### src/rtl/fib_pkg.sv
// Shared constants and the pair-operation decode for the Fibonacci datapath.
package fib_pkg;

  localparam int CNT_W     = 5;
  localparam int SEED_PREV = 0;
  localparam int SEED_CURR = 1;
  localparam int MAX_N_W16 = 24;

  typedef enum logic [1:0] {
    PAIR_HOLD,
    PAIR_SEED,
    PAIR_ADVANCE
  } pair_op_e;

  // Clear beats seed/advance; a seed and a clear have identical effect on the pair.
  function automatic pair_op_e decode_pair_op(input logic counter_reset,
                                              input logic counter_enb,
                                              input logic mux_sel);
    // NOTE: default first so every path assigns op and no latch can be inferred.
    pair_op_e op = PAIR_HOLD;
    if (!counter_reset)          op = PAIR_SEED;
    else if (counter_enb)        op = mux_sel ? PAIR_SEED : PAIR_ADVANCE;
    return op;
  endfunction

endpackage

### src/rtl/fib_datapath_if.sv
// Strobe/result bundle between the Fibonacci controller (master) and datapath (slave).
interface fib_datapath_if #(parameter int W = 16) ();
  import fib_pkg::*;

  logic             load_input;
  logic [CNT_W-1:0] n_in;
  logic             counter_reset;
  logic             counter_enb;
  logic             mux_sel;
  logic             load_output;
  logic [CNT_W-1:0] counter;
  logic [CNT_W-1:0] count_to;
  logic [W-1:0]     fib_out;
  logic             overflow;

  modport master (
    output load_input, n_in, counter_reset, counter_enb, mux_sel, load_output,
    input  counter, count_to, fib_out, overflow
  );

  modport slave (
    input  load_input, n_in, counter_reset, counter_enb, mux_sel, load_output,
    output counter, count_to, fib_out, overflow
  );

endinterface

### src/rtl/fib_step_counter.sv
// Step counter: active-low synchronous clear, seed clear, enable; wraps modulo 2^CNT_W.
module fib_step_counter
  import fib_pkg::*;
(
  input  logic             clk,
  input  logic             reset,
  input  logic             clear_n,
  input  logic             seed,
  input  logic             enb,
  output logic [CNT_W-1:0] count
);

  // NOTE: sequential state uses non-blocking assignments so every flop samples pre-edge values.
  always_ff @(posedge clk or negedge reset) begin
    if (!reset)                count <= '0;
    else if (!clear_n || seed) count <= '0;
    else if (enb)              count <= count + CNT_W'(1);
  end

endmodule

### src/rtl/fib_datapath.sv
// Fibonacci datapath: requested index, step counter, (prev,curr) pair with adder, result register.
module fib_datapath
  import fib_pkg::*;
#(
  parameter int W = 16
) (
  input  logic           clk,
  input  logic           reset,
  fib_datapath_if.slave  bus
);

  pair_op_e     pair_op;
  logic [W-1:0] prev;
  logic [W-1:0] curr;
  logic [W:0]   sum;
  logic         curr_ovf;
  logic         ovf_acc;
  logic [CNT_W-1:0] count_to_q;

  assign pair_op = decode_pair_op(bus.counter_reset, bus.counter_enb, bus.mux_sel);
  assign sum     = {1'b0, prev} + {1'b0, curr};

  fib_step_counter u_counter (
    .clk     (clk),
    .reset   (reset),
    .clear_n (bus.counter_reset),
    .seed    (bus.counter_enb & bus.mux_sel),
    .enb     (bus.counter_enb),
    .count   (bus.counter)
  );

  // NOTE: every register here is reset; nothing is memory-like, so no flop is left uninitialised.
  always_ff @(posedge clk or negedge reset) begin
    if (!reset)              count_to_q <= '0;
    else if (bus.load_input) count_to_q <= bus.n_in;
  end

  assign bus.count_to = count_to_q;

  // curr_ovf marks that curr has exceeded W bits; ovf_acc follows it into prev,
  // so the flag describes the value that load_output actually publishes.
  always_ff @(posedge clk or negedge reset) begin
    if (!reset) begin
      prev     <= W'(SEED_PREV);
      curr     <= W'(SEED_CURR);
      curr_ovf <= 1'b0;
      ovf_acc  <= 1'b0;
    end else begin
      case (pair_op)
        PAIR_SEED: begin
          prev     <= W'(SEED_PREV);
          curr     <= W'(SEED_CURR);
          curr_ovf <= 1'b0;
          ovf_acc  <= 1'b0;
        end
        PAIR_ADVANCE: begin
          prev     <= curr;
          curr     <= sum[W-1:0];
          curr_ovf <= curr_ovf | sum[W];
          ovf_acc  <= ovf_acc | curr_ovf;
        end
        default: ;
      endcase
    end
  end

  always_ff @(posedge clk or negedge reset) begin
    if (!reset) begin
      bus.fib_out  <= '0;
      bus.overflow <= 1'b0;
    end else if (bus.load_output) begin
      bus.fib_out  <= prev;
      bus.overflow <= ovf_acc;
    end
  end

endmodule
### src/flat_wrapper.sv
// flat-port wrapper written by rule: the top's interface ports become plain ports
module fib_datapath_flat import fib_pkg::*;
#(
  parameter int W = 16
)
  (clk, reset, bus_load_input, bus_n_in, bus_counter_reset, bus_counter_enb, bus_mux_sel, bus_load_output, bus_counter, bus_count_to, bus_fib_out, bus_overflow);
  fib_datapath_if #(.W(W)) bus_i ();
  input  logic clk;
  input  logic reset;
  input wire logic [$bits(bus_i.load_input)-1:0] bus_load_input;
  input wire logic [$bits(bus_i.n_in)-1:0] bus_n_in;
  input wire logic [$bits(bus_i.counter_reset)-1:0] bus_counter_reset;
  input wire logic [$bits(bus_i.counter_enb)-1:0] bus_counter_enb;
  input wire logic [$bits(bus_i.mux_sel)-1:0] bus_mux_sel;
  input wire logic [$bits(bus_i.load_output)-1:0] bus_load_output;
  output wire logic [$bits(bus_i.counter)-1:0] bus_counter;
  output wire logic [$bits(bus_i.count_to)-1:0] bus_count_to;
  output wire logic [$bits(bus_i.fib_out)-1:0] bus_fib_out;
  output wire logic [$bits(bus_i.overflow)-1:0] bus_overflow;
  assign bus_i.load_input = bus_load_input;
  assign bus_i.n_in = bus_n_in;
  assign bus_i.counter_reset = bus_counter_reset;
  assign bus_i.counter_enb = bus_counter_enb;
  assign bus_i.mux_sel = bus_mux_sel;
  assign bus_i.load_output = bus_load_output;
  assign bus_counter = bus_i.counter;
  assign bus_count_to = bus_i.count_to;
  assign bus_fib_out = bus_i.fib_out;
  assign bus_overflow = bus_i.overflow;
  fib_datapath #(.W(W)) u_core (.clk(clk), .reset(reset), .bus(bus_i));
endmodule
### config.mk
export PLATFORM = asap7
export DESIGN_NAME = fib_datapath_flat
export DESIGN_NICKNAME = d
export VERILOG_FILES = /design/src/rtl/fib_pkg.sv /design/src/rtl/fib_datapath_if.sv /design/src/rtl/fib_step_counter.sv /design/src/rtl/fib_datapath.sv /design/src/flat_wrapper.sv
export SDC_FILE = /design/constraint.sdc
export NUM_CORES = 1
export LEC_CHECK = 0
export BUFFER_PORTS_ARGS = -buffer_cell BUFx3_ASAP7_75t_R
export CORE_ASPECT_RATIO = 0.6
export CORE_MARGIN = 1
export CORE_UTILIZATION = 45
export CORNER = BC
export CTS_BUF_LIST = BUFx8_ASAP7_75t_R
export DETAILED_ROUTE_END_ITERATION = 16
export PLACE_DENSITY = 0.76
export SYNTH_ARGS = -nofsm -noshare
export SYNTH_HDL_FRONTEND = slang
export SYNTH_HIERARCHICAL = 1
export SYNTH_MINIMUM_KEEP_SIZE = 0
export SYNTH_SLANG_ARGS = --single-unit
### constraint.sdc
# times in ps, capacitances in fF
create_clock -name clk -period 330 [get_ports clk]
set_input_delay 33 -clock clk [delete_from_list [all_inputs] [get_ports clk]]
set_output_delay 33 -clock clk [all_outputs]
set_load 0.5 [all_outputs]
# Word level (Yosys, flattened, before mapping)
# Index checks and enable logic that the tools add are counted.
[word_totals]
ff_bits = 61
in_bits = 12
out_inout_bits = 27
word_cells = 28
[op_classes]
add_sub_neg = 2
n_eq_ne = 2
muxes = 9
n_bitwise = 3
n_reduce_logical = 4
[op_table]
columns = ["operator", "n"]
rows = [
  ["$pmux W16 S2", 2],
  ["$add A16 B16 Y17", 1],
  ["$mux W5", 2],
  ["$mux W2", 3],
  ["$add A5 B1 Y5 const B", 1],
  ["$pmux W1 S2", 2],
  ["$reduce_bool A2 Y1", 2],
  ["$eq A2 B1 Y1 const B", 1],
  ["$eq A2 B2 Y1 const B", 1],
  ["$or A1 B1 Y1", 2],
  ["$and A1 B1 Y1", 1],
  ["$logic_not A1 Y1", 1],
  ["$logic_or A1 B1 Y1", 1],
]

# Longest topological paths before layout
# Gate-level depths: netlist (run 1).
[logic_depth]
word_depth = 5
ltp_mapped = 10
depth_no_buf = 9

# By module
# Netlist (run 1), hierarchy kept.
[by_module_without_submodules]
columns = ["module", "n_inst", "cells_each", "area_each_um2", "seq_area_each_um2"]
rows = [
  ["fib_datapath", 1, 367, 52.473, 21.228],
  ["fib_step_counter", 1, 26, 3.718, 1.895],
]

# Worst setup path after synthesis (run 1)
# Ideal clock, no wire load.
[synth_path]
path_type = "reg-to-reg"
from = "register u_core.curr[0]"
to = "register u_core.curr[10]"
setup_time_ps = 15.3
t_arrival_ps = 241.3
required_ps = 314.7
slack_ps = 73.5
stages_incl_launch_ff = 10
n_path_buf = 0
synth_period_minus_slack_ps = 256.5
path_cell_list = "DFFASRHQNx1 NOR2x1 FAx1 MAJx2 OA211x2 OR4x1 NAND2x1 XNOR2x2 OA21x2 OAI21x1"
[synth_between]
elab_chain_cells = 2
[synth_rtl]
columns = ["element", "line_no", "text"]
rows = [
  ["from (decl)", "fib_datapath.sv:14", "logic [W-1:0] curr;"],
  ["from (signal assigned)", "fib_datapath.sv:45", "curr <= W'(SEED_CURR);"],
  ["from (signal assigned)", "fib_datapath.sv:52", "curr <= W'(SEED_CURR);"],
  ["from (signal assigned)", "fib_datapath.sv:58", "curr <= sum[W-1:0];"],
  ["$add A16 B16 Y17", "fib_datapath.sv:21", "assign sum = {1'b0, prev} + {1'b0, curr};"],
  ["$pmux W16 S2", "fib_datapath.sv:49", "case (pair_op)"],
]
# No other way between the ends.
# A chain may end at the register's enable or synchronous reset.

# Worst setup path in the final report (run 1)
[layout_path]
from = "register u_core.prev[0]"
to = "register u_core.curr[10]"
[layout_between]
elab_chain_cells = 2
[layout_rtl]
columns = ["element", "line_no", "text"]
rows = [
  ["from (decl)", "fib_datapath.sv:13", "logic [W-1:0] prev;"],
  ["from (signal assigned)", "fib_datapath.sv:44", "prev <= W'(SEED_PREV);"],
  ["from (signal assigned)", "fib_datapath.sv:51", "prev <= W'(SEED_PREV);"],
  ["from (signal assigned)", "fib_datapath.sv:57", "prev <= curr;"],
  ["$add A16 B16 Y17", "fib_datapath.sv:21", ""],
  ["$pmux W16 S2", "fib_datapath.sv:49", ""],
]
# No other way between the ends.

==> impl_metrics.ini, run 1 <==
[run_status]
run_status = complete, no violations

[floorplanning]
die_h_um = 10.66
core_um2 = 120.2
die_area_um2 = 175.0
rows = 31
fp.dieW_um = 16.43
io_pins = 39
initial_core_util = 0.4674

[timing]
hold_viol = 0
rsz0062_at_grt = false
finalSetupViolCount = 0
fmax_ghz = 3.661
setup_tns_ps = 0
worst_slew_pin_slew_ps = 176.8
final.setup_skew_ps = 1.921
finalCritPeriodShare = 0.8277
min_period_ps = 273.1
max_slew_margin = 0.4474
drv_slew = 0

[synth]
seq_area_frac_synth = 0.4115
synth.distinct_cells = 44
async_flop_share = 1.000
synth_common_cells = DFFASRHQNx1, INVx1, NAND2x1, OA21x2, BUFx2
synth-seq-cells = 61
syn_area_per_cell_um2 = 0.1430
yosysMostFrequentCell = DFFASRHQNx1
synth_ff_type = DFFASRHQNx1
synth_area_leaders = DFFASRHQNx1, OA21x2, NAND2x1
synthCells = 393
synth_top_area_frac = 0.4115
synth_top_area_cell = DFFASRHQNx1
ys_warn_count = 34
synth_area_um2 = 56.19

[placed_design]
post-place-cells = 519
port-buffer-count = 38
hpwl_um = 753.5
gp_congestion = 0.5670

[drt]
wl_m3_um = 423
vias = 3719
postRouteAntennaNets = 0
drc = 0
route.final.wire_length_mm = 1.027
viasPerCell = 6.951
dr.pass1.iters = 4
wl_m2_um = 447
drtIter0Drc = 125
wl_m4_um = 144
wl_per_cell_um = 1.920

[pwr]
power_density_mw_per_mm2 = 9351
internal-power_w = 0.0003905
p_clk_frac = 0.439
p_comb_frac = 0.177
power_switching_w = 0.0002026
switching_share = 0.3416
peakVddDrop_mv = 2.371
leakage_nw = 32.48
seqPwrFrac = 0.383

[clock_network]
clockBufferDepth = 2
cts_max_level = 3
cts_hold_buf = 0
cts.sinks = 61
clockRootBuffer = BUFx8
numCtsBuffers = 9
path_clk_slew_ps = 12
ctsResizeCount = 0
cts_tree = built
clk_latency_ps = 40
post-cts-setup-buffers = 0

[cells_and_area]
nNetsFinal = 481
fillCellCount = 592
register_area_um2 = 23.12
multi_input_area_um2 = 28.04
areaGrowthSynthToFinish_pct = 12.90
n_antenna_cell = 0
stdcell_count = 535
drive_above_1_share = 0.3573

[global_route]
grt_overflow = 0
grt_max_degree = 62
grt_pass1_wl_mm = 1.618
grt_pass1_vias = 3222
grt.total_usage = 0.07387

[worst_setup_path]
crit_arrival_ps = 299
rrSetupSlack_ps = 57
cp-start-kind = flip-flop
required_ps = 356
r2r.worst_path.cells = 9
path_max_fanout = 6
worstSetupPathType = flip-flop to flip-flop
critPathCaptureType = flip-flop

[hold_path]
hold_path.class = input pin to flip-flop
min_path_cells = 2

[run]
cap_violations = 0
## path summary, 6_finish.rpt
kind	startpoint	end
max in group asynchronous	reset	u_core/curr[0]
hold / removal	bus_n_in[1]	u_core/bus.count_to[1]
setup reg to reg	u_core/prev[0]	u_core/curr[10]
setup / recovery	u_core/prev[0]	u_core/curr[10]
min in group asynchronous	reset	u_core/bus.fib_out[3]
hold reg to reg	u_core/curr[1]	u_core/curr[1]
## critical path, cell delays in order, from the launching register on
cell         delay [ps]
DFFASRHQNx1          59
NOR2x1               16
FAx1                 23
MAJx2                27
OA211x2              24
OR4x1                32
NAND2x1              20
XNOR2x2              30
OA21x2               18
OAI21x1               9
## cell families (layout without fill, tap and decap cells)
family / after synthesis / in the layout / synth area share
AOI/OAI and AO/OA: 111 / 111 / 0.2348
xor gates and xnor gates: 26 / 26 / 0.07499
DFF: 61 / 61 / 0.4115
other: 2 / 61 / 0.001557
adders and majority gates: 13 / 13 / 0.03166
buffers and inverters: 84 / 105 / 0.08796
and+or+nand+nor: 96 / 96 / 0.1575
## flip-flops by register name, summed over array words and instances (netlist names)
signal,flops
u_core/bus.fib_out,16
u_core/curr,16
u_core/prev,16
u_core/bus.count_to,5
u_core/u_counter/count,5
u_core/bus.overflow,1
u_core/curr_ovf,1
u_core/ovf_acc,1
## power by group through the flow
| stage | sequential [W] | combinational (W) | clock [W] |
|---|---|---|---|
| after detailed placement | 0.000232 | 0.000105 | 0 |
| after global placement | 0.000231 | 0.000104 | 0 |
| after floorplan | 0.000212 | 0.000105 | 0 |
| after CTS | 0.000228 | 0.000105 | 0.000263 |
| final | 0.000227 | 0.000105 | 0.000261 |
| after global routing | 0.000229 | 0.000111 | 0.000272 |
## final cells by class
cell class | count | area share
clock buffers | 9 | 0.02482
clock inverters | 7 | 0.009423
inverters | 50 | 0.03493
multi-input cells | 246 | 0.4420
flip-flops and latches | 61 | 0.3645
well taps | 62 | 0.02850
tie cells | 61 | 0.04206
repair buffers | 39 | 0.05378
## stage by stage
step	power [W]	setup slack, ps	hold WS, ps	cell area [um2]	utilization
3_5_place_dp	0.0003364	59.71	44.21	61.27	0.5096
3_3_place_gp	0.0003345	64.44	42.94	61.27	0.5096
2_1_floorplan	0.0003166	73.48	7.208	58.77	-
6_report	0.0005932	56.86	3.630	63.44	0.5277
4_1_cts	0.0005957	57.12	2.286	63.44	0.5277
5_1_grt	0.0006122	50.85	2.108	63.44	0.5277
## layout by cell type, fill, tap and decap left out, drive strengths merged, types with 12 or more instances in the layout
cell type  count
OAI21         14
MAJ           12
DFFASRHQN     61
AO21          23
INV           57
OA21          29
NAND2         32
OAI22         14
BUF           48
XOR2          15
TIEHI         61
AND2          21
## layer usage
metal  global-route usage  part of all wire  vias up
M5                0.01190             0.012        0
M6                      0                 0        0
M1                      -                 -     1382
M2                 0.2016              0.44     2089
M7                      0                 0        -
M3                 0.1205              0.41      233
M4                0.03148              0.14       15
(Power assumes the default switching activity.)
==> inputs of run 2 (changes only) <==
- ABC_AREA: unset -> 1
- PLACE_DENSITY: 0.76 -> 0.78
- clock period: 330 -> 240 ps (I/O delays scaled with it)
==> run 2 against run 1 <==
Compared with the run above:
- global-route usage grew 0.46 points
- highest routed layer unchanged
- sequential power about the same
- critical path type unchanged
- maximum frequency increased by 25%
- die area fell by 1.6%
==> impl_metrics.ini, run 2 <==
[run_status]
run_status = complete, no violations

[worst_setup_path]
required_ps = 266
cp-start-kind = flip-flop
worstSetupPathType = flip-flop to flip-flop
crit_arrival_ps = 245
path_max_fanout = 4
critPathCaptureType = flip-flop
startpoint = u_core/prev[0]
reg2reg_from = u_core/prev[0]

[timing]
min_period_ps = 218.6
finalCritPeriodShare = 0.9110
hold-worst-slack_ps = 3.479
rsz0062_at_grt = false
drv_slew = 0
finalSetupViolCount = 0
worst_slew_pin_slew_ps = 132.1
setup_tns_ps = 0
max_slew_margin = 0.5873
fmax_ghz = 4.574
hold_viol = 0
final.setup_skew_ps = 2.320

[run]
cap_violations = 0

[global_route]
grt_max_degree = 50
grt.total_usage = 0.07844
grt_pass1_wl_mm = 1.703
grt_pass1_vias = 3388
grt_overflow = 0

[hold_path]
hold_path.class = input pin to flip-flop
hp-start = bus_load_input

[drt]
viasPerCell = 6.550
postRouteAntennaNets = 0
vias = 3845
route.final.wire_length_mm = 1.047
wl_m4_um = 143
dr.pass1.iters = 4
wl_m3_um = 448
wl_per_cell_um = 1.784
drc = 0
drtIter0Drc = 68
wl_m2_um = 437

[synth]
syn_area_per_cell_um2 = 0.1331
synth_top_area_frac = 0.4197
synth_ff_type = DFFASRHQNx1
async_flop_share = 1.000
synth_common_cells = INVx1, DFFASRHQNx1, NOR2x1, NAND2x1, OAI21x1
synth_area_leaders = DFFASRHQNx1, NOR2x1, OAI21x1
ys_warn_count = 34
synthCells = 414
seq_area_frac_synth = 0.4197
yosysMostFrequentCell = INVx1
synth-seq-cells = 61
synth_area_um2 = 55.10
synth.distinct_cells = 30
synth_top_area_cell = DFFASRHQNx1

[clock_network]
clockRootBuffer = BUFx8
clk_latency_ps = 41
numCtsBuffers = 9
post-cts-setup-buffers = 0
clockBufferDepth = 2
cts.sinks = 61
ctsResizeCount = 0
cts_tree = built
cts_max_level = 3
path_clk_slew_ps = 13

[placed_design]
place_area_um2 = 62.13
port-buffer-count = 38
hpwl_um = 785.5
gp_congestion = 0.5553

[pwr]
power_density_mw_per_mm2 = 10130
peakVddDrop_mv = 2.939
leakage_nw = 31.69
power_w = 0.0006561

[cells_and_area]
reg_top3 = u_core/bus.fib_out x16, u_core/curr x16, u_core/prev x16
final_cell_mix = INVx1, DFFASRHQNx1, TIEHIx1
nNetsFinal = 533
drive_above_1_share = 0.1962
final_core_util = 0.5426
n_antenna_cell = 0
fin_area_um2 = 64.75
final_common_cell = INVx1
areaGrowthSynthToFinish_pct = 17.52

[floorplanning]
io_pins = 39
die_h_um = 10.57
core_um2 = 119.3
die_area_um2 = 172.1
initial_core_util = 0.4618
fp.dieW_um = 16.29
rows = 31
## run 2: changes by cell type after synthesis, moves of 6 or more
cell | before | now
OA211x2 | 6 | 0
INVx1 | 48 | 85
MAJx2 | 12 | 1
BUFx2 | 27 | 9
OAI21x1 | 14 | 38
OAI22x1 | 14 | 6
NOR2x1 | 11 | 58
AO32x1 | 4 | 16
NAND2x1 | 32 | 45
OR2x2 | 10 | 0
AND2x2 | 20 | 5
OA21x2 | 29 | 2
## run 2: layout make-up
class                           instances  area, um2
Inverter                               87      3.849
Fill cell                             596      54.57
Clock inverter                          7     0.6124
Clock buffer                            9      1.575
Tie cell                               61      2.668
Sequential cell                        61      23.12
Multi-Input combinational cell        252      27.00
Tap cell                               62      1.808
Timing Repair Buffer                   48      4.112
## run 2: metrics by stage
step / instances / setup WS (ps)
3_5_place_dp: 565 / 27.61
4_1_cts: 587 / 24.96
3_3_place_gp: 565 / 30.47
6_report: 587 / 21.36
2_1_floorplan: 473 / 38.97
5_1_grt: 587 / 16.92
## run 2: final timing paths
kind	to	slack (ps)	cells after the start
setup / recovery	u_core/curr[14]	21	10
hold / removal	u_core/bus.count_to[3]	3	2
max in group asynchronous	u_core/bus.fib_out[2]	167	3
setup reg to reg	u_core/curr[14]	21	10
hold reg to reg	u_core/curr[1]	45	1
min in group asynchronous	u_core/prev[7]	9	2
## run 2: kinds of logic after synthesis
group,share of synthesized area
other,0.001588
flip-flops,0.4197
buffers and inverters,0.08865
XOR/XNOR,0.06748
AO/OA/AOI/OAI,0.2096
adder cells (fa/ha/maj),0.006086
AND/OR/NAND/NOR,0.2069
## run 2: critical path, stage by stage (launching register included)
cell and delay [ps]:
DFFASRHQNx1 54, NOR2x1 23, FAx1 20, INVx1 14, NAND2x1 18, NOR2x1 11, OAI21x1 17, NOR2x1 16
OAI21x1 12, NAND2x1 8, OAI21x1 10
## run 2: routing by layer
metal / track usage / up-vias / part of all wire
M1: - / 1445 / -
M2: 0.2093 / 2107 / 0.42
M3: 0.1339 / 265 / 0.43
M4: 0.02637 / 28 / 0.14
M5: 0.01641 / 0 / 0.017
M6: 0 / 0 / 0
M7: 0 / - / 0
## run 2: what timing repair did
item                                    CTS  global route
endpoints found under the setup margin    0             0
endpoints found under the hold margin    12             0
hold buffers                              6             0
## run 2: report_power, final
group	switching, W	total, W	internal, W
logic	0.0000443	0.0000655	0.0000212
clock network	0.000174	0.000361	0.000187
registers	0.00000457	0.000229	0.000225
